==> src/rtl/memory_test_noc_mux.sv <==
// memory_test_noc_mux
//
// NoC attach point shared by NUM_CH memory-tester engines and one router
// local port.
//
// Egress: whole messages are granted round-robin, and a credit counter
// converts the testers' val/rdy handshake into the router's credit/yummy
// protocol.
//
// Ingress: router flits are buffered in a small FIFO. Each message is then
// steered to the channel named in its header tag. Messages whose tag does
// not name a real channel are drained internally.
//
// Ports
//   clk, rst        clock; synchronous active-low reset
//   ch_req_val/data per-channel egress flits (channel i at [i*W +: W])
//   ch_req_rdy      per-channel egress ready (one-hot on the grant)
//   mux_noc_val/data  flit to the router P input
//   noc_mux_yummy   router returned one input-buffer credit
//   noc_mux_val/data  flit from the router P output
//   mux_noc_yummy   one ingress FIFO slot freed (registered, cycle after pop)
//   ch_resp_val     per-channel ingress valid (at most one bit set)
//   ch_resp_data    ingress flit, shared by all channels
//   ch_resp_rdy     per-channel ingress ready
//   bad_tag         pulses on the pop of a header with tag >= NUM_CH
//   in_ovf_err      sticky: a flit arrived while the ingress FIFO was full

`ifndef NOC_DATA_WIDTH
`define NOC_DATA_WIDTH 72
`endif

module memory_test_noc_mux #(
  parameter int NUM_CH      = 4,
  parameter int NOC_DATA_W  = `NOC_DATA_WIDTH,
  parameter int LEN_LSB     = 22,
  parameter int TAG_LSB     = 64,
  parameter int OUT_CREDITS = 4,
  parameter int IN_DEPTH    = 4
) (
  input  logic                         clk,
  input  logic                         rst,
  input  logic [NUM_CH-1:0]            ch_req_val,
  input  logic [NUM_CH*NOC_DATA_W-1:0] ch_req_data,
  output logic [NUM_CH-1:0]            ch_req_rdy,
  output logic                         mux_noc_val,
  output logic [NOC_DATA_W-1:0]        mux_noc_data,
  input  logic                         noc_mux_yummy,
  input  logic                         noc_mux_val,
  input  logic [NOC_DATA_W-1:0]        noc_mux_data,
  output logic                         mux_noc_yummy,
  output logic [NUM_CH-1:0]            ch_resp_val,
  output logic [NOC_DATA_W-1:0]        ch_resp_data,
  input  logic [NUM_CH-1:0]            ch_resp_rdy,
  output logic                         bad_tag,
  output logic                         in_ovf_err
);

  localparam int CH_W = (NUM_CH > 1) ? $clog2(NUM_CH) : 1;
  localparam int AW   = $clog2(IN_DEPTH);
  localparam logic [CH_W:0] NUM_CH_L   = (CH_W+1)'(NUM_CH);
  localparam logic [3:0]    CREDIT_MAX = 4'(OUT_CREDITS);
  localparam logic [AW:0]   DEPTH_L    = (AW+1)'(IN_DEPTH);

  typedef enum logic {EG_IDLE, EG_BODY} eg_state_t;
  typedef enum logic {IN_HDR, IN_BODY} in_state_t;

  // Wraps to channel 0 after the last real channel, which matters
  // when NUM_CH is not a power of two.
  function automatic logic [CH_W-1:0] next_ch(input logic [CH_W-1:0] ch);
    if (int'(ch) >= NUM_CH - 1) return '0;
    return ch + 1'b1;
  endfunction

  // ---------------------------------------------------------------- egress
  eg_state_t        eg_state, eg_state_nxt;
  logic [CH_W-1:0]  grant_q, grant_nxt, rr_ptr, rr_ptr_nxt;
  logic [CH_W-1:0]  arb_grant, sel_ch;
  logic [7:0]       body_cnt, body_cnt_nxt, hdr_len;
  logic [3:0]       credit_cnt, credit_nxt;
  logic             arb_found, sel_val, has_credit, eg_xfer;
  logic [NOC_DATA_W-1:0] sel_data;

  // Round-robin search starting at rr_ptr. It only matters in IDLE,
  // because a message in BODY stays locked to its latched channel.
  always_comb begin
    arb_found = 1'b0;
    arb_grant = rr_ptr;
    for (int k = 0; k < NUM_CH; k++) begin
      if (!arb_found && ch_req_val[(int'(rr_ptr) + k) % NUM_CH]) begin
        arb_found = 1'b1;
        arb_grant = CH_W'((int'(rr_ptr) + k) % NUM_CH);
      end
    end
  end

  // Egress datapath, handshake and next-state logic.
  // A flit moves only when the served channel is valid and a router
  // credit is available.
  always_comb begin
    sel_ch       = (eg_state == EG_BODY) ? grant_q : arb_grant;
    sel_val      = (eg_state == EG_BODY) ? ch_req_val[sel_ch] : arb_found;
    has_credit   = (credit_cnt != 4'd0);
    eg_xfer      = sel_val && has_credit;
    sel_data     = ch_req_data[int'(sel_ch)*NOC_DATA_W +: NOC_DATA_W];
    hdr_len      = sel_data[LEN_LSB +: 8];
    mux_noc_val  = eg_xfer;
    mux_noc_data = sel_data;
    ch_req_rdy   = '0;
    if (eg_xfer) ch_req_rdy[sel_ch] = 1'b1;

    eg_state_nxt = eg_state;
    grant_nxt    = grant_q;
    rr_ptr_nxt   = rr_ptr;
    body_cnt_nxt = body_cnt;
    if (eg_xfer) begin
      case (eg_state)
        EG_IDLE: begin
          if (hdr_len == 8'd0) begin
            rr_ptr_nxt = next_ch(arb_grant);
          end else begin
            body_cnt_nxt = hdr_len;
            grant_nxt    = arb_grant;
            eg_state_nxt = EG_BODY;
          end
        end
        EG_BODY: begin
          body_cnt_nxt = body_cnt - 8'd1;
          if (body_cnt == 8'd1) begin
            eg_state_nxt = EG_IDLE;
            rr_ptr_nxt   = next_ch(grant_q);
          end
        end
        default: eg_state_nxt = EG_IDLE;
      endcase
    end

    // If a send and a yummy land in the same cycle, the count does not change.
    // A yummy that arrives while the counter is already full is ignored.
    credit_nxt = credit_cnt;
    if (eg_xfer && !noc_mux_yummy)
      credit_nxt = credit_cnt - 4'd1;
    else if (!eg_xfer && noc_mux_yummy && credit_cnt < CREDIT_MAX)
      credit_nxt = credit_cnt + 4'd1;
  end

  always_ff @(posedge clk) begin
    if (!rst) begin
      eg_state   <= EG_IDLE;
      grant_q    <= '0;
      rr_ptr     <= '0;
      body_cnt   <= '0;
      credit_cnt <= CREDIT_MAX;
    end else begin
      eg_state   <= eg_state_nxt;
      grant_q    <= grant_nxt;
      rr_ptr     <= rr_ptr_nxt;
      body_cnt   <= body_cnt_nxt;
      credit_cnt <= credit_nxt;
    end
  end

  // --------------------------------------------------------------- ingress
  logic [NOC_DATA_W-1:0] fifo_mem [IN_DEPTH];
  logic [AW-1:0]   wr_ptr, rd_ptr;
  logic [AW:0]     fifo_cnt;
  logic            fifo_full, fifo_empty, fifo_wr, in_pop;
  logic [NOC_DATA_W-1:0] head;
  logic [CH_W-1:0] head_tag, route_ch, cur_ch;
  logic [7:0]      head_len, rem_cnt;
  logic            head_bad, route_bad, cur_bad, route_rdy, yummy_q, ovf_q;
  in_state_t       in_state;

  // Steering decode. While in HDR, the route comes straight from the head
  // flit. While in BODY, it comes from the channel latched at the header pop.
  // Fullness is judged before any pop in the same cycle, so a write into a
  // full FIFO is dropped even when a pop happens together with it.
  always_comb begin
    fifo_full  = (fifo_cnt == DEPTH_L);
    fifo_empty = (fifo_cnt == '0);
    fifo_wr    = noc_mux_val && !fifo_full;
    head       = fifo_mem[rd_ptr];
    head_tag   = head[TAG_LSB +: CH_W];
    head_len   = head[LEN_LSB +: 8];
    head_bad   = ({1'b0, head_tag} >= NUM_CH_L);
    route_ch   = (in_state == IN_HDR) ? head_tag : cur_ch;
    route_bad  = (in_state == IN_HDR) ? head_bad : cur_bad;
    route_rdy  = 1'b0;
    ch_resp_val = '0;
    for (int i = 0; i < NUM_CH; i++) begin
      if (route_ch == CH_W'(i)) begin
        route_rdy      = ch_resp_rdy[i];
        ch_resp_val[i] = !fifo_empty && !route_bad;
      end
    end
    in_pop       = !fifo_empty && (route_bad || route_rdy);
    bad_tag      = in_pop && (in_state == IN_HDR) && head_bad;
    ch_resp_data = head;
  end

  // FIFO storage. It has no reset because occupancy is tracked by fifo_cnt.
  always_ff @(posedge clk) begin
    if (fifo_wr) fifo_mem[wr_ptr] <= noc_mux_data;
  end

  // FIFO pointers, the steering FSM, the registered yummy and the sticky
  // overflow flag.
  always_ff @(posedge clk) begin
    if (!rst) begin
      wr_ptr   <= '0;
      rd_ptr   <= '0;
      fifo_cnt <= '0;
      in_state <= IN_HDR;
      cur_ch   <= '0;
      cur_bad  <= 1'b0;
      rem_cnt  <= '0;
      yummy_q  <= 1'b0;
      ovf_q    <= 1'b0;
    end else begin
      if (fifo_wr) wr_ptr <= wr_ptr + 1'b1;
      if (in_pop)  rd_ptr <= rd_ptr + 1'b1;
      if (fifo_wr && !in_pop)      fifo_cnt <= fifo_cnt + 1'b1;
      else if (!fifo_wr && in_pop) fifo_cnt <= fifo_cnt - 1'b1;
      if (in_pop) begin
        if (in_state == IN_HDR) begin
          if (head_len != 8'd0) begin
            in_state <= IN_BODY;
            cur_ch   <= head_tag;
            cur_bad  <= head_bad;
            rem_cnt  <= head_len;
          end
        end else begin
          rem_cnt <= rem_cnt - 8'd1;
          if (rem_cnt == 8'd1) in_state <= IN_HDR;
        end
      end
      yummy_q <= in_pop;
      if (noc_mux_val && fifo_full) ovf_q <= 1'b1;
    end
  end

  assign mux_noc_yummy = yummy_q;
  assign in_ovf_err    = ovf_q;

endmodule

==> config.mk <==
export PLATFORM = asap7
export DESIGN_NAME = memory_test_noc_mux
export DESIGN_NICKNAME = d
export VERILOG_FILES = /design/src/rtl/memory_test_noc_mux.sv
export SDC_FILE = /design/constraint.sdc
export NUM_CORES = 1
export LEC_CHECK = 0
export BUFFER_PORTS_ARGS = -buffer_cell BUFx2_ASAP7_75t_R
export CAP_MARGIN = 20
export CORE_MARGIN = 1
export CORE_UTILIZATION = 50
export CORNER = TC
export DETAILED_ROUTE_END_ITERATION = 8
export PLACE_DENSITY_LB_ADDON = 0.15
export SKIP_LAST_GASP = 1
export SLEW_MARGIN = 20
export SYNTH_ARGS = -nofsm -noshare
export SYNTH_HDL_FRONTEND = slang
export SYNTH_SLANG_ARGS = --single-unit
==> constraint.sdc <==
# times in ps, capacitances in fF
create_clock -name clk -period 400 [get_ports clk]
set_input_delay 20 -clock clk [delete_from_list [all_inputs] [get_ports clk]]
set_output_delay 20 -clock clk [all_outputs]
set_load 2 [all_outputs]
==> asap7_excerpts/config.mk <==
# Excerpt of asap7/config.mk
# A value set with ?= is a default, which the design's own settings replace.
export DONT_USE_CELLS          = *x1p*_ASAP7* *xp*_ASAP7*
export DONT_USE_CELLS          += SDF* ICG*
export IO_PLACER_H             ?= M4
export IO_PLACER_V             ?= M5
export MIN_ROUTING_LAYER       ?= M2
export MIN_CLK_ROUTING_LAYER   ?= M4
export MAX_ROUTING_LAYER       ?= M7
==> asap7_excerpts/tech.lef <==
# Excerpt of asap7/lef/asap7_tech_1x_201209.lef
LAYER M1
  TYPE ROUTING ;
  DIRECTION VERTICAL ;
  PITCH 0.036 ;
  WIDTH 0.018 ;
END M1
LAYER M2
  TYPE ROUTING ;
  DIRECTION HORIZONTAL ;
  WIDTH 0.018 ;
  PITCH 0.045 0.036 ;
END M2
LAYER M3
  TYPE ROUTING ;
  DIRECTION VERTICAL ;
  PITCH 0.036 ;
  WIDTH 0.018 ;
END M3
LAYER M4
  TYPE ROUTING ;
  DIRECTION HORIZONTAL ;
  PITCH 0.048 ;
  WIDTH 0.024 ;
END M4
LAYER M5
  TYPE ROUTING ;
  DIRECTION VERTICAL ;
  PITCH 0.048 ;
  WIDTH 0.024 ;
END M5
LAYER M6
  TYPE ROUTING ;
  DIRECTION HORIZONTAL ;
  PITCH 0.064 ;
  WIDTH 0.032 ;
END M6
LAYER M7
  TYPE ROUTING ;
  DIRECTION VERTICAL ;
  PITCH 0.064 ;
  WIDTH 0.032 ;
  TYPE ROUTING ;
  DIRECTION VERTICAL ;
END M7
# Excerpt of asap7/lef/asap7sc7p5t_28_R_1x_220121a.lef
SITE asap7sc7p5t
  CLASS CORE ;
  SIZE 0.054 BY 0.270 ;
END asap7sc7p5t
==> asap7_excerpts/setRC.tcl <==
# Excerpt of asap7/setRC.tcl
# kohm/um and fF/um, for estimates until the routed wires are extracted.
set_layer_rc -layer M2 -resistance 4.62311E-02 -capacitance 1.84542E-01
set_layer_rc -layer M3 -resistance 3.63251E-02 -capacitance 1.53955E-01
set_layer_rc -layer M4 -resistance 2.03083E-02 -capacitance 1.89434E-01
set_layer_rc -layer M5 -resistance 1.93005E-02 -capacitance 1.71593E-01
set_layer_rc -layer M6 -resistance 1.18619E-02 -capacitance 1.76146E-01
set_layer_rc -layer M7 -resistance 1.25311E-02 -capacitance 1.47030E-01
set_wire_rc -signal -resistance 3.23151E-02 -capacitance 1.73323E-01
set_wire_rc -clock -resistance 5.13971E-02 -capacitance 1.44549E-01
==> asap7_excerpts/cells.lib <==
/* An excerpt, not the whole library; the values are those that the flow read. Cells: for some kinds
   of gate, the type with the most total area after synthesis (run 1). Some cells of the worst setup
   path after layout (run 1) are included. Delay tables are given for some arcs of that path, cut to
   the rows and columns near its slews and loads. All files have the units and conditions of the
   first. Everything else is left out. */
/* asap7/lib/NLDM/asap7sc7p5t_AO_RVT_TT_nldm_211120.lib.gz */
library (asap7sc7p5t_AO_RVT_TT_nldm_211120) {
  delay_model : table_lookup;
  capacitive_load_unit (1,ff);
  leakage_power_unit : "1pW";
  time_unit : "1ps";
  voltage_unit : "1V";
  input_threshold_pct_fall : 50;
  input_threshold_pct_rise : 50;
  nom_temperature : 25;
  nom_voltage : 0.7;
  output_threshold_pct_fall : 50;
  output_threshold_pct_rise : 50;
  slew_lower_threshold_pct_fall : 10;
  slew_lower_threshold_pct_rise : 10;
  slew_upper_threshold_pct_fall : 90;
  slew_upper_threshold_pct_rise : 90;
  operating_conditions (PVT_0P7V_25C) {
    process : 1;
    temperature : 25;
    voltage : 0.7;
  }
  lu_table_template (delay_template_7x7_x1) {
    variable_1 : input_net_transition;
    variable_2 : total_output_net_capacitance;
  }
  cell (AO21x1_ASAP7_75t_R) {
    area : 0.08748;
    leakage_power () {
      value : 121.333;
    }
    pin (Y) {
      direction : output;
      function : "(A1 * A2) + (B)";
    }
    pin (A1) {
      direction : input;
      capacitance : 0.556025;
    }
    pin (A2) {
      direction : input;
      capacitance : 0.57002;
    }
    pin (B) {
      direction : input;
      capacitance : 0.570737;
    }
  }
  cell (AOI21x1_ASAP7_75t_R) {
    area : 0.11664;
    pin (Y) {
      direction : output;
      function : "(!A1 * !B) + (!A2 * !B)";
      timing () {
        related_pin : "A1";
        timing_sense : negative_unate;
        timing_type : combinational;
        cell_fall (delay_template_7x7_x1) {
          index_1 ("10, 20, 40");
          index_2 ("0.36, 0.72");
          values ( \
            "8.50124, 9.59464", \
            "10.8871, 12.3065", \
            "13.9507, 15.9235" \
          );
        }
      }
    }
    pin (A1) {
      direction : input;
      capacitance : 1.11252;
    }
    pin (A2) {
      direction : input;
      capacitance : 0.963289;
    }
    pin (B) {
      direction : input;
      capacitance : 1.13437;
    }
  }
}
/* asap7/lib/NLDM/asap7sc7p5t_INVBUF_RVT_TT_nldm_220122.lib.gz */
library (asap7sc7p5t_INVBUF_RVT_TT_nldm_211120) {
  lu_table_template (delay_template_7x7_x1) {
    variable_1 : input_net_transition;
    variable_2 : total_output_net_capacitance;
  }
  cell (BUFx2_ASAP7_75t_R) {
    area : 0.0729;
    pin (Y) {
      direction : output;
      function : "A";
      timing () {
        related_pin : "A";
        timing_sense : positive_unate;
        timing_type : combinational;
        cell_fall (delay_template_7x7_x1) {
          index_1 ("5, 10, 20");
          index_2 ("1.44, 2.88");
          values ( \
            "18.469, 21.5177", \
            "20.1543, 23.2247", \
            "23.8343, 26.8191" \
          );
        }
      }
    }
    pin (A) {
      direction : input;
      capacitance : 0.534279;
    }
  }
  cell (BUFx6f_ASAP7_75t_R) {
    area : 0.1458;
    pin (Y) {
      direction : output;
      function : "A";
      timing () {
        related_pin : "A";
        timing_sense : positive_unate;
        timing_type : combinational;
        cell_fall (delay_template_7x7_x1) {
          index_1 ("5, 10, 20");
          index_2 ("5.76, 11.52, 23.04");
          values ( \
            "18.1043, 21.8641, 28.5753", \
            "19.9362, 23.7036, 30.4251", \
            "23.4789, 27.2467, 33.9522" \
          );
        }
      }
    }
    pin (A) {
      direction : input;
      capacitance : 1.20287;
    }
  }
}
/* asap7/lib/NLDM/asap7sc7p5t_OA_RVT_TT_nldm_211120.lib.gz */
library (asap7sc7p5t_OA_RVT_TT_nldm_211120) {
  lu_table_template (delay_template_7x7_x1) {
    variable_1 : input_net_transition;
    variable_2 : total_output_net_capacitance;
  }
  cell (OA21x2_ASAP7_75t_R) {
    area : 0.10206;
    pin (Y) {
      direction : output;
      function : "(A1 * B) + (A2 * B)";
      timing () {
        related_pin : "A1";
        timing_sense : positive_unate;
        timing_type : combinational;
        cell_fall (delay_template_7x7_x1) {
          index_1 ("20, 40");
          index_2 ("1.44, 2.88");
          values ( \
            "27.6404, 31.1131", \
            "32.2388, 35.7356" \
          );
        }
      }
    }
    pin (A1) {
      direction : input;
      capacitance : 0.554684;
    }
    pin (A2) {
      direction : input;
      capacitance : 0.584891;
    }
    pin (B) {
      direction : input;
      capacitance : 0.572654;
    }
  }
}
/* asap7/lib/NLDM/asap7sc7p5t_SEQ_RVT_TT_nldm_220123.lib */
library (asap7sc7p5t_SEQ_RVT_TT_nldm_220123) {
  lu_table_template (delay_template_7x7) {
    variable_1 : input_net_transition;
    variable_2 : total_output_net_capacitance;
  }
  cell (DFFHQNx1_ASAP7_75t_R) {
    area : 0.2916;
    leakage_power () {
      value : 229.737;
    }
    pin (QN) {
      direction : output;
      function : "IQN";
      timing () {
        related_pin : "CLK";
        timing_sense : non_unate;
        timing_type : rising_edge;
        cell_rise (delay_template_7x7) {
          index_1 ("10, 20");
          index_2 ("0.72, 1.44, 2.88");
          values ( \
            "48.6113, 53.4897, 61.4278", \
            "51.8696, 56.7494, 64.6866" \
          );
        }
      }
    }
    pin (CLK) {
      direction : input;
      capacitance : 0.474736;
    }
    pin (D) {
      direction : input;
      capacitance : 0.558822;
    }
    ff (IQN,IQNN) {
      clocked_on : "CLK";
      next_state : "!D";
    }
  }
}
/* asap7/lib/NLDM/asap7sc7p5t_SIMPLE_RVT_TT_nldm_211120.lib.gz */
library (asap7sc7p5t_SIMPLE_RVT_TT_nldm_211120) {
  lu_table_template (delay_template_7x7_x1) {
    variable_1 : input_net_transition;
    variable_2 : total_output_net_capacitance;
  }
  cell (AND2x4_ASAP7_75t_R) {
    area : 0.1458;
    pin (Y) {
      direction : output;
      function : "(A * B)";
      timing () {
        related_pin : "A";
        timing_sense : positive_unate;
        timing_type : combinational;
        cell_fall (delay_template_7x7_x1) {
          index_1 ("10, 20, 40, 80");
          index_2 ("2.88, 5.76, 11.52");
          values ( \
            "21.0385, 24.1266, 29.4089", \
            "24.7494, 27.8549, 33.1097", \
            "31.4456, 34.5488, 39.899", \
            "40.9609, 44.3947, 49.9435" \
          );
        }
      }
    }
    pin (A) {
      direction : input;
      capacitance : 1.02282;
    }
    pin (B) {
      direction : input;
      capacitance : 0.986417;
    }
  }
  cell (NOR2x1_ASAP7_75t_R) {
    area : 0.08748;
    leakage_power () {
      value : 82.0628;
    }
    pin (Y) {
      direction : output;
      function : "(!A * !B)";
    }
    pin (A) {
      direction : input;
      capacitance : 1.00136;
    }
    pin (B) {
      direction : input;
      capacitance : 1.01718;
    }
  }
}
After elaboration in Yosys (flattened, before gate mapping)
Memory sizes are Yosys's and may differ from the RTL's. A register that Yosys moved wholly into a read port is not among the register bits.
Cells that the tools add are included.
{ "op_classes": {"addsub": 13, "multipliers": 1, "div_mod_pow": 0, "magnitude_cmp": 9, "eq_ne": 9, "shift": 1, "n_mux": 67, "n_bitwise": 6, "n_reduce_logical": 38} }
{ "op_table": {"columns": ["cell", "n"], "rows": [
  ["variable part select 288 x 10 -> 72 bit", 1],
  ["2-to-1 mux 1 bit", 37],
  ["2-to-1 mux 2 bit", 13],
  ["2-to-1 mux 8 bit", 3],
  ["== test 8 x 1 -> 1 bit, second input constant", 2],
  ["case mux 8 bit (2 select lines)", 1],
  ["subtractor 8 x 1 -> 8 bit, second input constant", 2],
  ["logical AND 1 bit", 13],
  ["less-than comparator 3 x 4 -> 1 bit, second input constant", 3],
  ["2-to-1 mux 4 bit", 3],
  ["adder 2 x 1 -> 2 bit, second input constant", 5],
  ["binary-select mux 1 bit (select 2 bit)", 5],
  ["zero test 1 bit", 9],
  ["AND reduction 3 bit", 3],
  ["zero test 8 bit", 1],
  ["nonzero test 8 bit", 1],
  ["less-than comparator 2 x 3 -> 1 bit, second input constant", 2],
  ["multiplier 2 x 4 -> 6 bit, second input constant", 1],
  ["2-to-1 mux 3 bit", 2],
  ["nonzero test 2 bit", 3],
  ["OR reduction 2 bit", 3],
  ["adder 2 bit, second input constant", 2],
  ["adder 4 x 1 -> 4 bit, second input constant", 1],
  ["== test 2 bit, second input constant", 2],
  ["other kinds (19)", 26]
]} }
{ "totals": {"reg_bits": 37, "latch_bits": 0, "ram_bits": 288, "rom_bits": 0, "out_inout_bits": 156, "n_memories": 1} }
{ "memory_table": {"columns": ["memory", "words", "word_bits", "read_ports", "rd_ports_with_merged_regs", "wr", "line_no", "source"], "rows": [
  ["fifo_mem", 4, 72, 1, 1, 1, "163", "logic [NOC_DATA_W-1:0] fifo_mem [IN_DEPTH];"]
]} }

Longest topological paths before layout
Gate-level depths: netlist (run 1).
{ "logic_depth": {"depth_word": 24, "ltp_mapped": 15, "mapped_depth_nobuf": 11} }

Least setup slack after synthesis (run 1)
OpenSTA, ideal clock, no wires.
{ "synth_timing": {"path_type": "register -> register", "from": "register rr_ptr[1]", "to": "register credit_cnt[2]", "setup_time_ps": 20.8, "arrival_ps": 422.9, "path_slack_ps": -43.6, "stages_incl_launch_ff": 15, "period_less_slack_ps": 443.6, "path_cell_list": "DFFHQNx1 BUFx6f OR3x1 OA211x2 BUFx6f OA211x2 AOI21x1 AO211x2 INVx2 AND2x2 BUFx3 FAx1 AND4x1 OAI22x1 NAND2x1"} }
{ "synth_via": {"elab_chain_cells": 21, "elab_cells_between_ends": 38, "cone_classes": "add/sub: 3; mux: 23; reduce/logical: 12"} }
{ "synth_lines": {"columns": ["item", "line_no", "source"], "rows": [
  ["start, declared", "76", "logic [CH_W-1:0] grant_q, grant_nxt, rr_ptr, rr_ptr_nxt;"],
  ["start signal, assigned", "156", "rr_ptr <= rr_ptr_nxt;"],
  ["adder 2 x 1 -> 2 bit / binary-select mux 1 bit (select 2 bit) (equally long branches)", "89, 91", null],
  ["binary-select mux 1 bit (select 2 bit) / 2-to-1 mux 1 bit (equally long branches)", "89", "if (!arb_found && ch_req_val[(int'(rr_ptr) + k) % NUM_CH]) begin"],
  ["2-to-1 mux 1 bit (not written as such)", "89", null],
  ["2-to-1 mux 1 bit (not written as such) / zero test 1 bit (equally long branches)", "89", null],
  ["logical AND 1 bit", "89", null],
  ["2-to-1 mux 1 bit", "89", null],
  ["zero test 1 bit", "89", null],
  ["logical AND 1 bit", "89", null],
  ["[... 4 more ...]", null, null],
  ["2-to-1 mux 2 bit", "100", "sel_ch = (eg_state == EG_BODY) ? grant_q : arb_grant;"],
  ["binary-select mux 1 bit (select 2 bit)", "101", "sel_val = (eg_state == EG_BODY) ? ch_req_val[sel_ch] : arb_found;"],
  ["2-to-1 mux 1 bit (not written as such)", "101", null],
  ["2-to-1 mux 1 bit *", "101", null],
  ["logical AND 1 bit *", "103", "eg_xfer = sel_val && has_credit;"],
  ["zero test 1 bit", "142", "else if (!eg_xfer && noc_mux_yummy && credit_cnt < CREDIT_MAX)"],
  ["logical AND 1 bit (2 in a row)", "142", null],
  ["nonzero test 2 bit (no source line)", null, null],
  ["end signal, assigned", "158", "credit_cnt <= credit_nxt;"],
  ["end, declared", "79", "logic [3:0] credit_cnt, credit_nxt;"]
]} }
Every way passes the cells marked *; elsewhere a longest branch is shown, timed or not. The select of a mux whose other input is x is not followed.
A chain may end at the register's enable or synchronous reset.

Worst setup path in the final report (run 1)
{ "layout_timing": {"from": "register rr_ptr[0]", "to": "output mux_noc_data[52]"} }
{ "layout_via": {"elab_chain_cells": 15, "elab_cells_between_ends": 29, "cone_classes": "add/sub: 3; mul: 1; shift: 1; mux: 18; reduce/logical: 6"} }
{ "layout_lines": {"columns": ["item", "line_no", "source"], "rows": [
  ["adder 2 x 1 -> 2 bit / binary-select mux 1 bit (select 2 bit) (equally long branches)", "89, 91", null],
  ["binary-select mux 1 bit (select 2 bit) / 2-to-1 mux 1 bit (equally long branches)", "89", null],
  ["2-to-1 mux 1 bit (not written as such)", "89", null],
  ["2-to-1 mux 1 bit (not written as such) / zero test 1 bit (equally long branches)", "89", null],
  ["logical AND 1 bit", "89", null],
  ["2-to-1 mux 1 bit", "89", null],
  ["zero test 1 bit", "89", null],
  ["logical AND 1 bit", "89", null],
  ["2-to-1 mux 1 bit", "89", null],
  ["zero test 1 bit", "89", null],
  ["logical AND 1 bit", "89", null],
  ["2-to-1 mux 2 bit *", "89", null],
  ["2-to-1 mux 2 bit *", "100", null],
  ["multiplier 2 x 4 -> 6 bit *", "104", "sel_data = ch_req_data[int'(sel_ch)*NOC_DATA_W +: NOC_DATA_W];"],
  ["variable part select 288 x 10 -> 72 bit *", "104", null],
  ["end, declared", "46", "output logic [NOC_DATA_W-1:0] mux_noc_data,"]
]} }
Marks and branches as above.

Cells and area after synthesis (run 1), for the excerpt's cell types
{ "synth_cells_by_type": {"columns": ["lib_cell", "n", "area_um2"], "rows": [
  ["DFFHQNx1", 327, 95.353],
  ["AO21x1", 499, 43.653],
  ["NOR2x1", 365, 31.930],
  ["BUFx2", 182, 13.268],
  ["OA21x2", 83, 8.471],
  ["AOI21x1", 7, 0.816],
  ["BUFx6f", 4, 0.583],
  ["other types (30)", 829, 76.472],
  ["all cells", 2296, 270.546]
]} }

Cell delays on the worst setup path of the routed design (run 1)
Extracted parasitics: loads include the wires, and delays are computed at the effective capacitance, not at the whole load.
{ "layout_path_start": {"path_type": "register -> output", "launch_clock_arrival_ps": 87.0} }
{ "layout_arcs": {"columns": ["lib_cell", "arc", "edges", "input_wire_delay_ps", "input_transition_ps", "fanout", "load_cap_fF", "arc_delay_ps", "t_out_ps"], "rows": [
  ["DFFHQNx1", "CLK -> QN", "rise -> rise", 0.0, 16.0, 2, 1.47, 55.5, 142.6],
  ["BUFx3", "A -> Y", "rise -> rise", 0.1, 24.9, 4, 3.04, 24.3, 167.0],
  ["AOI21x1", "A1 -> Y", "rise -> fall", 0.2, 13.6, 1, 0.52, 9.9, 177.0],
  ["OA211x2", "C -> Y", "fall -> fall", 0.0, 13.0, 5, 4.12, 46.3, 223.4],
  ["OA21x2", "A1 -> Y", "fall -> fall", 0.4, 25.5, 2, 2.83, 32.1, 255.9],
  ["BUFx6f", "A -> Y", "fall -> fall", 0.4, 16.4, 6, 13.77, 25.3, 281.6],
  ["BUFx24", "A -> Y", "fall -> fall", 3.3, 24.7, 17, 17.69, 31.8, 316.7],
  ["AND2x4", "A -> Y", "fall -> fall", 7.5, 28.5, 1, 0.56, 25.1, 349.2],
  ["AO221x1", "C -> Y", "fall -> fall", 0.0, 6.5, 1, 2.55, 37.6, 386.9],
  ["OA21x2", "B -> Y", "fall -> fall", 0.5, 26.4, 1, 0.73, 22.8, 410.2],
  ["BUFx2", "A -> Y", "fall -> fall", 0.1, 8.8, 1, 2.19, 21.2, 431.5]
]} }
{ "layout_path_end": {"arrival_ps": 431.8, "required_time_ps": 380.0, "path_slack_ps": -51.8} }

==> results.cfg, run 1 <==
[critical_path]
cp.arrival_ps = 432
crit_type = flop to output pin
cp.required_ps = 380
worstSetupStartpoint = rr_ptr[0]$_SDFFE_PN0P_
start_kind = flop
path_max_fanout = 17
crit-reg2reg-launch = rr_ptr[1]$_SDFFE_PN0P_
cp-end-kind = output pin

[drt]
routed-wl-m3_um = 3820
vias = 24400
m4_length_um = 1170
first_iter_violations = 636
drc = 0
wl_um = 8130
vias_per_cell = 7.40
avgRoutedWirePerCell_um = 2.46
wl_m2_um = 2710
dr.pass1.iters = 5
postRouteAntennaNets = 0

[hold_path]
hold_class = input pin to flop
min_from = noc_mux_yummy

[layout]
syn_to_final_growth_pct = 32.4
drive_gt1_share_pct = 45.6
fin_nets = 3492
antenna_cells = 0
fin_cells = 3300

[clock_network]
cts_tree = built
cts_sinks = 327
max-clock-path-buffers = 3
cts.clk_slew.worst_paths_ps = 17
htree_levels = 1
cts_buffers = 19
clkLatencyLatePin_ps = 89
cts_root_buf = BUFx8

[global_routing]
grt_max_degree = 145
grt_overflow = 0
gr-usage-all-layers_pct = 14.5
grt_pass1_wl_um = 12000
grt_pass1_vias = 22400

[sta]
finalHoldViolCount = 0
finalMaxSlewViolations = 0
layout_setup_ws_ps = -51.8
worst_pin_slew_ps = 276
fmax_ghz = 2.21
min_period_ps = 452
fin_crit_sh_pct = 113
rsz0062_at_grt = yes
worst_slew_margin_rel_pct = 13.8
setup_viol = 100
fin_worst_skew_ps = 9.97

[placed_design]
post-place-ws_ps = -17.4
dp_cells = 2899
hpwl_um = 5510
port_buffers = 526
place_congestion = 0.673

[yosys]
synth_cell_type_count = 37
ys.flop_type = DFFHQNx1
yosys.area.top_type = DFFHQNx1
ys_warn_count = 1
synthTopCellsByArea = DFFHQNx1 35%, AO21x1 16%, NOR2x1 12%, AND2x2 4.9%, BUFx2 4.9%
netlist_area_um2 = 271
synth_nets = 2669
yosysSeqAreaShare_pct = 35.2
synth_top_area_share_pct = 35.2
ys_seq_elements = 327
netlist_instances = 2296
async_flop_share_pct = 0
synth.avg_cell_area_um2 = 0.118

[die]
die_w_um = 25.3
rows = 85
start_util_pct = 50.8
pin_count = 528
die_area_um2 = 638
die_y_um = 25.3
core_um2 = 533

[power_and_ir_drop]
peakVddDrop_mv = 5.45
p_leak_nw = 325
finalPower_mw = 6.34
powerDensity_nw_per_um2 = 17700

[run_status]
violations = negative setup slack
status = complete, but fails checks

[run]
maxCapViolCount = 0
-- cell type report --
cell class | count | area [um^2]
fill | 2686 | 175
multi-input combinational | 1582 | 155
sequential | 327 | 95.4
timing repair buffer | 995 | 86.6
inverter | 193 | 8.50
clock buffer | 29 | 7.14
tap | 170 | 4.96
clock inverter | 3 | 0.539
tie | 1 | 0.0437
-- per-stage QoR --
stage / instance area [um^2] / utilization [%] / TNS [ps] / hold slack [ps]
final: 358 / 67.2 / -3359 / 2.63
after global routing: 358 / 67.2 / -4446 / 0.0279
after CTS: 352 / 66.1 / -3133 / 1.17
after detailed placement: 311 / 58.3 / -665 / 49.9
after global placement: 311 / 58.3 / -424 / 49.6
after floorplan: 271 / - / -62.9 / 28.2
-- report_power, final --
part           internal [mW]  switching [mW]  total, mW
Clock                  0.374           0.332      0.706
Combinational           2.15            1.69       3.84
Sequential              1.53           0.268       1.80
-- path summary, 6_finish.rpt --
| kind | cells past startpoint | slack [ps] | end |
|---|---|---|---|
| setup reg to reg | 12 | -30 | body_cnt[7]$_SDFFE_PN0P_ |
| setup / recovery | 10 | -52 | mux_noc_data[52] |
| hold / removal | 6 | 3 | credit_cnt[2]$_SDFFE_PN1P_ |
| hold reg to reg | 1 | 55 | in_ovf_err$_SDFFE_PN0P_ |
-- Yosys cell counts (25+ instances only) --
master and number:
AND2x2 153, AND3x1 35, AND4x1 29, AO21x1 499, AO221x1 73, BUFx2 182
DFFHQNx1 327, INVx1 192, NAND2x1 109, NOR2x1 365, OA211x2 105, OA21x2 83
OR4x1 25
-- flip-flops by register name (all words and copies together) (netlist names), named ones only --
name and cells:
fifo_mem 288, body_cnt 8, rem_cnt 8, credit_cnt 4
fifo_cnt 3, cur_ch 2, grant_q 2, rd_ptr 2
rr_ptr 2, wr_ptr 2, eg_state 1, in_ovf_err 1
in_state 1, mux_noc_yummy 1
-- cells by family after synthesis --
| kind of cell | share of synthesized area [%] |
|---|---|
| adder cells (fa/ha/maj) | 0.0754 |
| buffers and inverters | 8.47 |
| AO/OA/AOI/OAI | 30.3 |
| XOR/XNOR | 0.415 |
| other | 0.0162 |
| AND/OR/NAND/NOR | 25.5 |
| flip-flops | 35.2 |
-- layer usage --
| metal | global-route usage, % | vias to the layer above | share of wire (%) |
|---|---|---|---|
| M1 | - | 9471 | - |
| M2 | 30.8 | 12700 | 33 |
| M3 | 29.3 | 1968 | 47 |
| M4 | 6.18 | 337 | 14 |
| M5 | 4.72 | 6 | 5.2 |
| M6 | 0 | 2 | 0.012 |
| M7 | 0 | - | 0 |
-- repair_timing --
action                                  CTS  global route
endpoints found under the setup margin  127           144
hold buffers                            294             0
cloned                                   11             6
hold endpoints to repair                300             0
setup buffers                            41            21
pin swaps                                45            56
gates resized for setup                 170            93
-- critical path, cell delays in order, from the launching register on --
cell and delay [ps]:
DFFHQNx1 56, BUFx3 24, AOI21x1 10, OA211x2 46
OA21x2 32, BUFx6f 25, BUFx24 32, AND2x4 25
AO221x1 38, OA21x2 23, BUFx2 21
-- cells in the final DEF (no fill, tap or decap), drive strengths merged, types with 7 or more instances in the layout --
cell type / instances
BUF: 1024
AO21: 499
NOR2: 365
DFFHQN: 327
INV: 195
AND2: 153
NAND2: 109
OA211: 105
OA21: 83
AO221: 73
AND3: 35
AND4: 29
OR4: 25
OR3: 19
OR2: 16
OR5: 9
OAI21: 8
AOI21: 7
AOI221: 7
Power figures use the tool's default switching activity.
==> inputs of run 2 (changes only) <==
CORE_MARGIN = 1.2   (was 1)
==> results.cfg, run 2 (synthesis results as in run 1) <==
[die]
start_util_pct = 50.9
core_um2 = 532
pin_count = 528
die_w_um = 25.7
die_area_um2 = 658
rows = 85
die_y_um = 25.7

[drt]
wl_um = 8650
postRouteAntennaNets = 0
vias_per_cell = 7.50
first_iter_violations = 700
vias = 24600
avgRoutedWirePerCell_um = 2.63
dr.pass1.iters = 5
drc = 0

[global_routing]
grt_pass1_wl_um = 12400
grt_overflow = 0
gr-usage-all-layers_pct = 14.7
grt_pass1_vias = 22400
grt_max_degree = 93

[critical_path]
path_cells = BUFx6f, AOI21x1, OA211x2, OA21x2, BUFx12f, BUFx10, AND2x2, AO221x1, OA21x2, BUFx2
max_stage_delay_ps = 62
crit-reg2reg-launch = rr_ptr[0]$_SDFFE_PN0P_
critPathBufInv = 4
cp-end-kind = output pin
ff2ff_setup_slack_ps = -46
r2r_end = body_cnt[4]$_SDFFE_PN0P_
path_common_cell = OA21x2
crit_type = flop to output pin
cp.arrival_ps = 429
critical_path.top_delay_family = compound AO/OA/AOI/OAI gates
cp.required_ps = 380
cp-endpoint = mux_noc_data[63]
crit_cells = 10
cp_slowest_cell = DFFHQNx1
path_max_fanout = 8
worstSetupStartpoint = rr_ptr[0]$_SDFFE_PN0P_
r2r_cells = 12
start_kind = flop

[layout]
fin_nets = 3473
regArea_um2 = 95.4
multi_input_area_um2 = 153
top_regs = fifo_mem x288, body_cnt x8, rem_cnt x8
drive_gt1_share_pct = 45.2
fin_area_um2 = 354
mostFrequentLayoutCells = 800 x BUFx2, 492 x AO21x1, 364 x NOR2x1
largest_register_ffs = 288
num-fill-cells = 2755
antenna_cells = 0
syn_to_final_growth_pct = 30.9
final_common_cell = BUFx2
top_register = fifo_mem

[power_and_ir_drop]
swShare_pct = 36.5
seq_power_share_pct = 28.7
pwr-share-comb_pct = 59.1
peakVddDrop_mv = 4.80
p_clk_share_pct = 12.2
p_leak_nw = 318
power.net_switching_mw = 2.28
p_int_mw = 3.97
powerDensity_nw_per_um2 = 17600
finalPower_mw = 6.25

[placed_design]
place_area_um2 = 309
place_congestion = 0.869
hpwl_um = 5830
post-place-ws_ps = -20.4
port_buffers = 526

[sta]
rsz0062_at_grt = yes
setup_tns_ps = -3647
setup_viol = 93
fin_crit_sh_pct = 112
worst_pin_slew_ps = 204
finalMaxSlewViolations = 0
layout_setup_ws_ps = -49.4
worst_slew_margin_rel_pct = 36.3
fmax_ghz = 2.23
finalHoldViolCount = 0
fin_worst_skew_ps = 8.00
min_period_ps = 449

[hold_path]
hold_class = input pin to flop
min_from = noc_mux_data[55]

[clock_network]
clkLatencyLatePin_ps = 88
cts_buffers = 19
max-clock-path-buffers = 3
htree_levels = 1
cts_root_buf = BUFx8
cts_tree = built
cts_sinks = 327
cts.clk_slew.worst_paths_ps = 20

[run]
maxCapViolCount = 0

[run_status]
status = complete, but fails checks
violations = negative setup slack
## run 2: changes by cell type in the layout (fill, tap and decap cells not counted), sizes merged
| cell | before | now |
|---|---|---|
| BUF | 1024 | 1006 |
## run 2: layout make-up
cell class / instances / area share [%]
clock inverter: 3 / 0.144
tie: 1 / 0.0124
multi-input combinational: 1582 / 43.3
sequential: 327 / 26.9
timing repair buffer: 976 / 23.6
inverter: 193 / 2.40
clock buffer: 30 / 2.24
tap: 170 / 1.40
## run 2: layer usage
| layer | global-route usage (%) | wire length (um) | share of wire [%] |
|---|---|---|---|
| M2 | 29.5 | 2750 | 32 |
| M3 | 29.8 | 4090 | 47 |
| M4 | 5.59 | 1140 | 13 |
| M5 | 6.23 | 597 | 6.9 |
| M6 | 0 | 3 | 0.035 |
| M7 | 0.909 | 71 | 0.82 |
## run 2: power by group through the flow
| stage | Sequential [mW] | Clock (mW) | Combinational [mW] |
|---|---|---|---|
| after floorplan | 1.80 | 0 | 2.34 |
| after global placement | 1.82 | 0 | 3.07 |
| after detailed placement | 1.83 | 0 | 3.08 |
| after CTS | 1.80 | 0.769 | 3.52 |
| after global routing | 1.82 | 0.794 | 3.81 |
| final | 1.80 | 0.762 | 3.69 |
## run 2: timing repair
item / 4_1_cts / 5_1_grt
pin swaps: 30 / 28
gates cloned: 15 / 12
setup buffers: 30 / 11
endpoints found under the setup margin: 130 / 142
hold buffers: 294 / 0
gates resized for setup: 129 / 45
hold endpoints to repair: 299 / 0
## run 2: tightest hold or removal path, delay by kind of cell
family / cells / cell delay, ps
compound gates: 1 / 21
buf+inv: 4 / 69
## run 2: per-stage QoR
step           cells  utilization, %  hold slack (ps)
3_3_place_gp    2890            58.2             49.6
5_1_grt         3282            66.6             5.09
4_1_cts         3261            65.6             4.22
3_5_place_dp    2890            58.2             49.9
6_report        3282            66.6             5.57
2_1_floorplan   2296               -             28.2
## run 2: how the worst min path moves through the flow
stage	endpoint	slack (ps)	cells after the start
2_1_floorplan	fifo_mem[0][0]$_DFFE_PP_	28	1
3_3_place_gp	fifo_mem[1][10]$_DFFE_PP_	50	2
3_5_place_dp	fifo_mem[2][51]$_DFFE_PP_	50	2
4_1_cts	fifo_mem[3][31]$_DFFE_PP_	4	5
5_1_grt	fifo_mem[0][57]$_DFFE_PP_	5	5
6_report	fifo_mem[3][55]$_DFFE_PP_	6	5
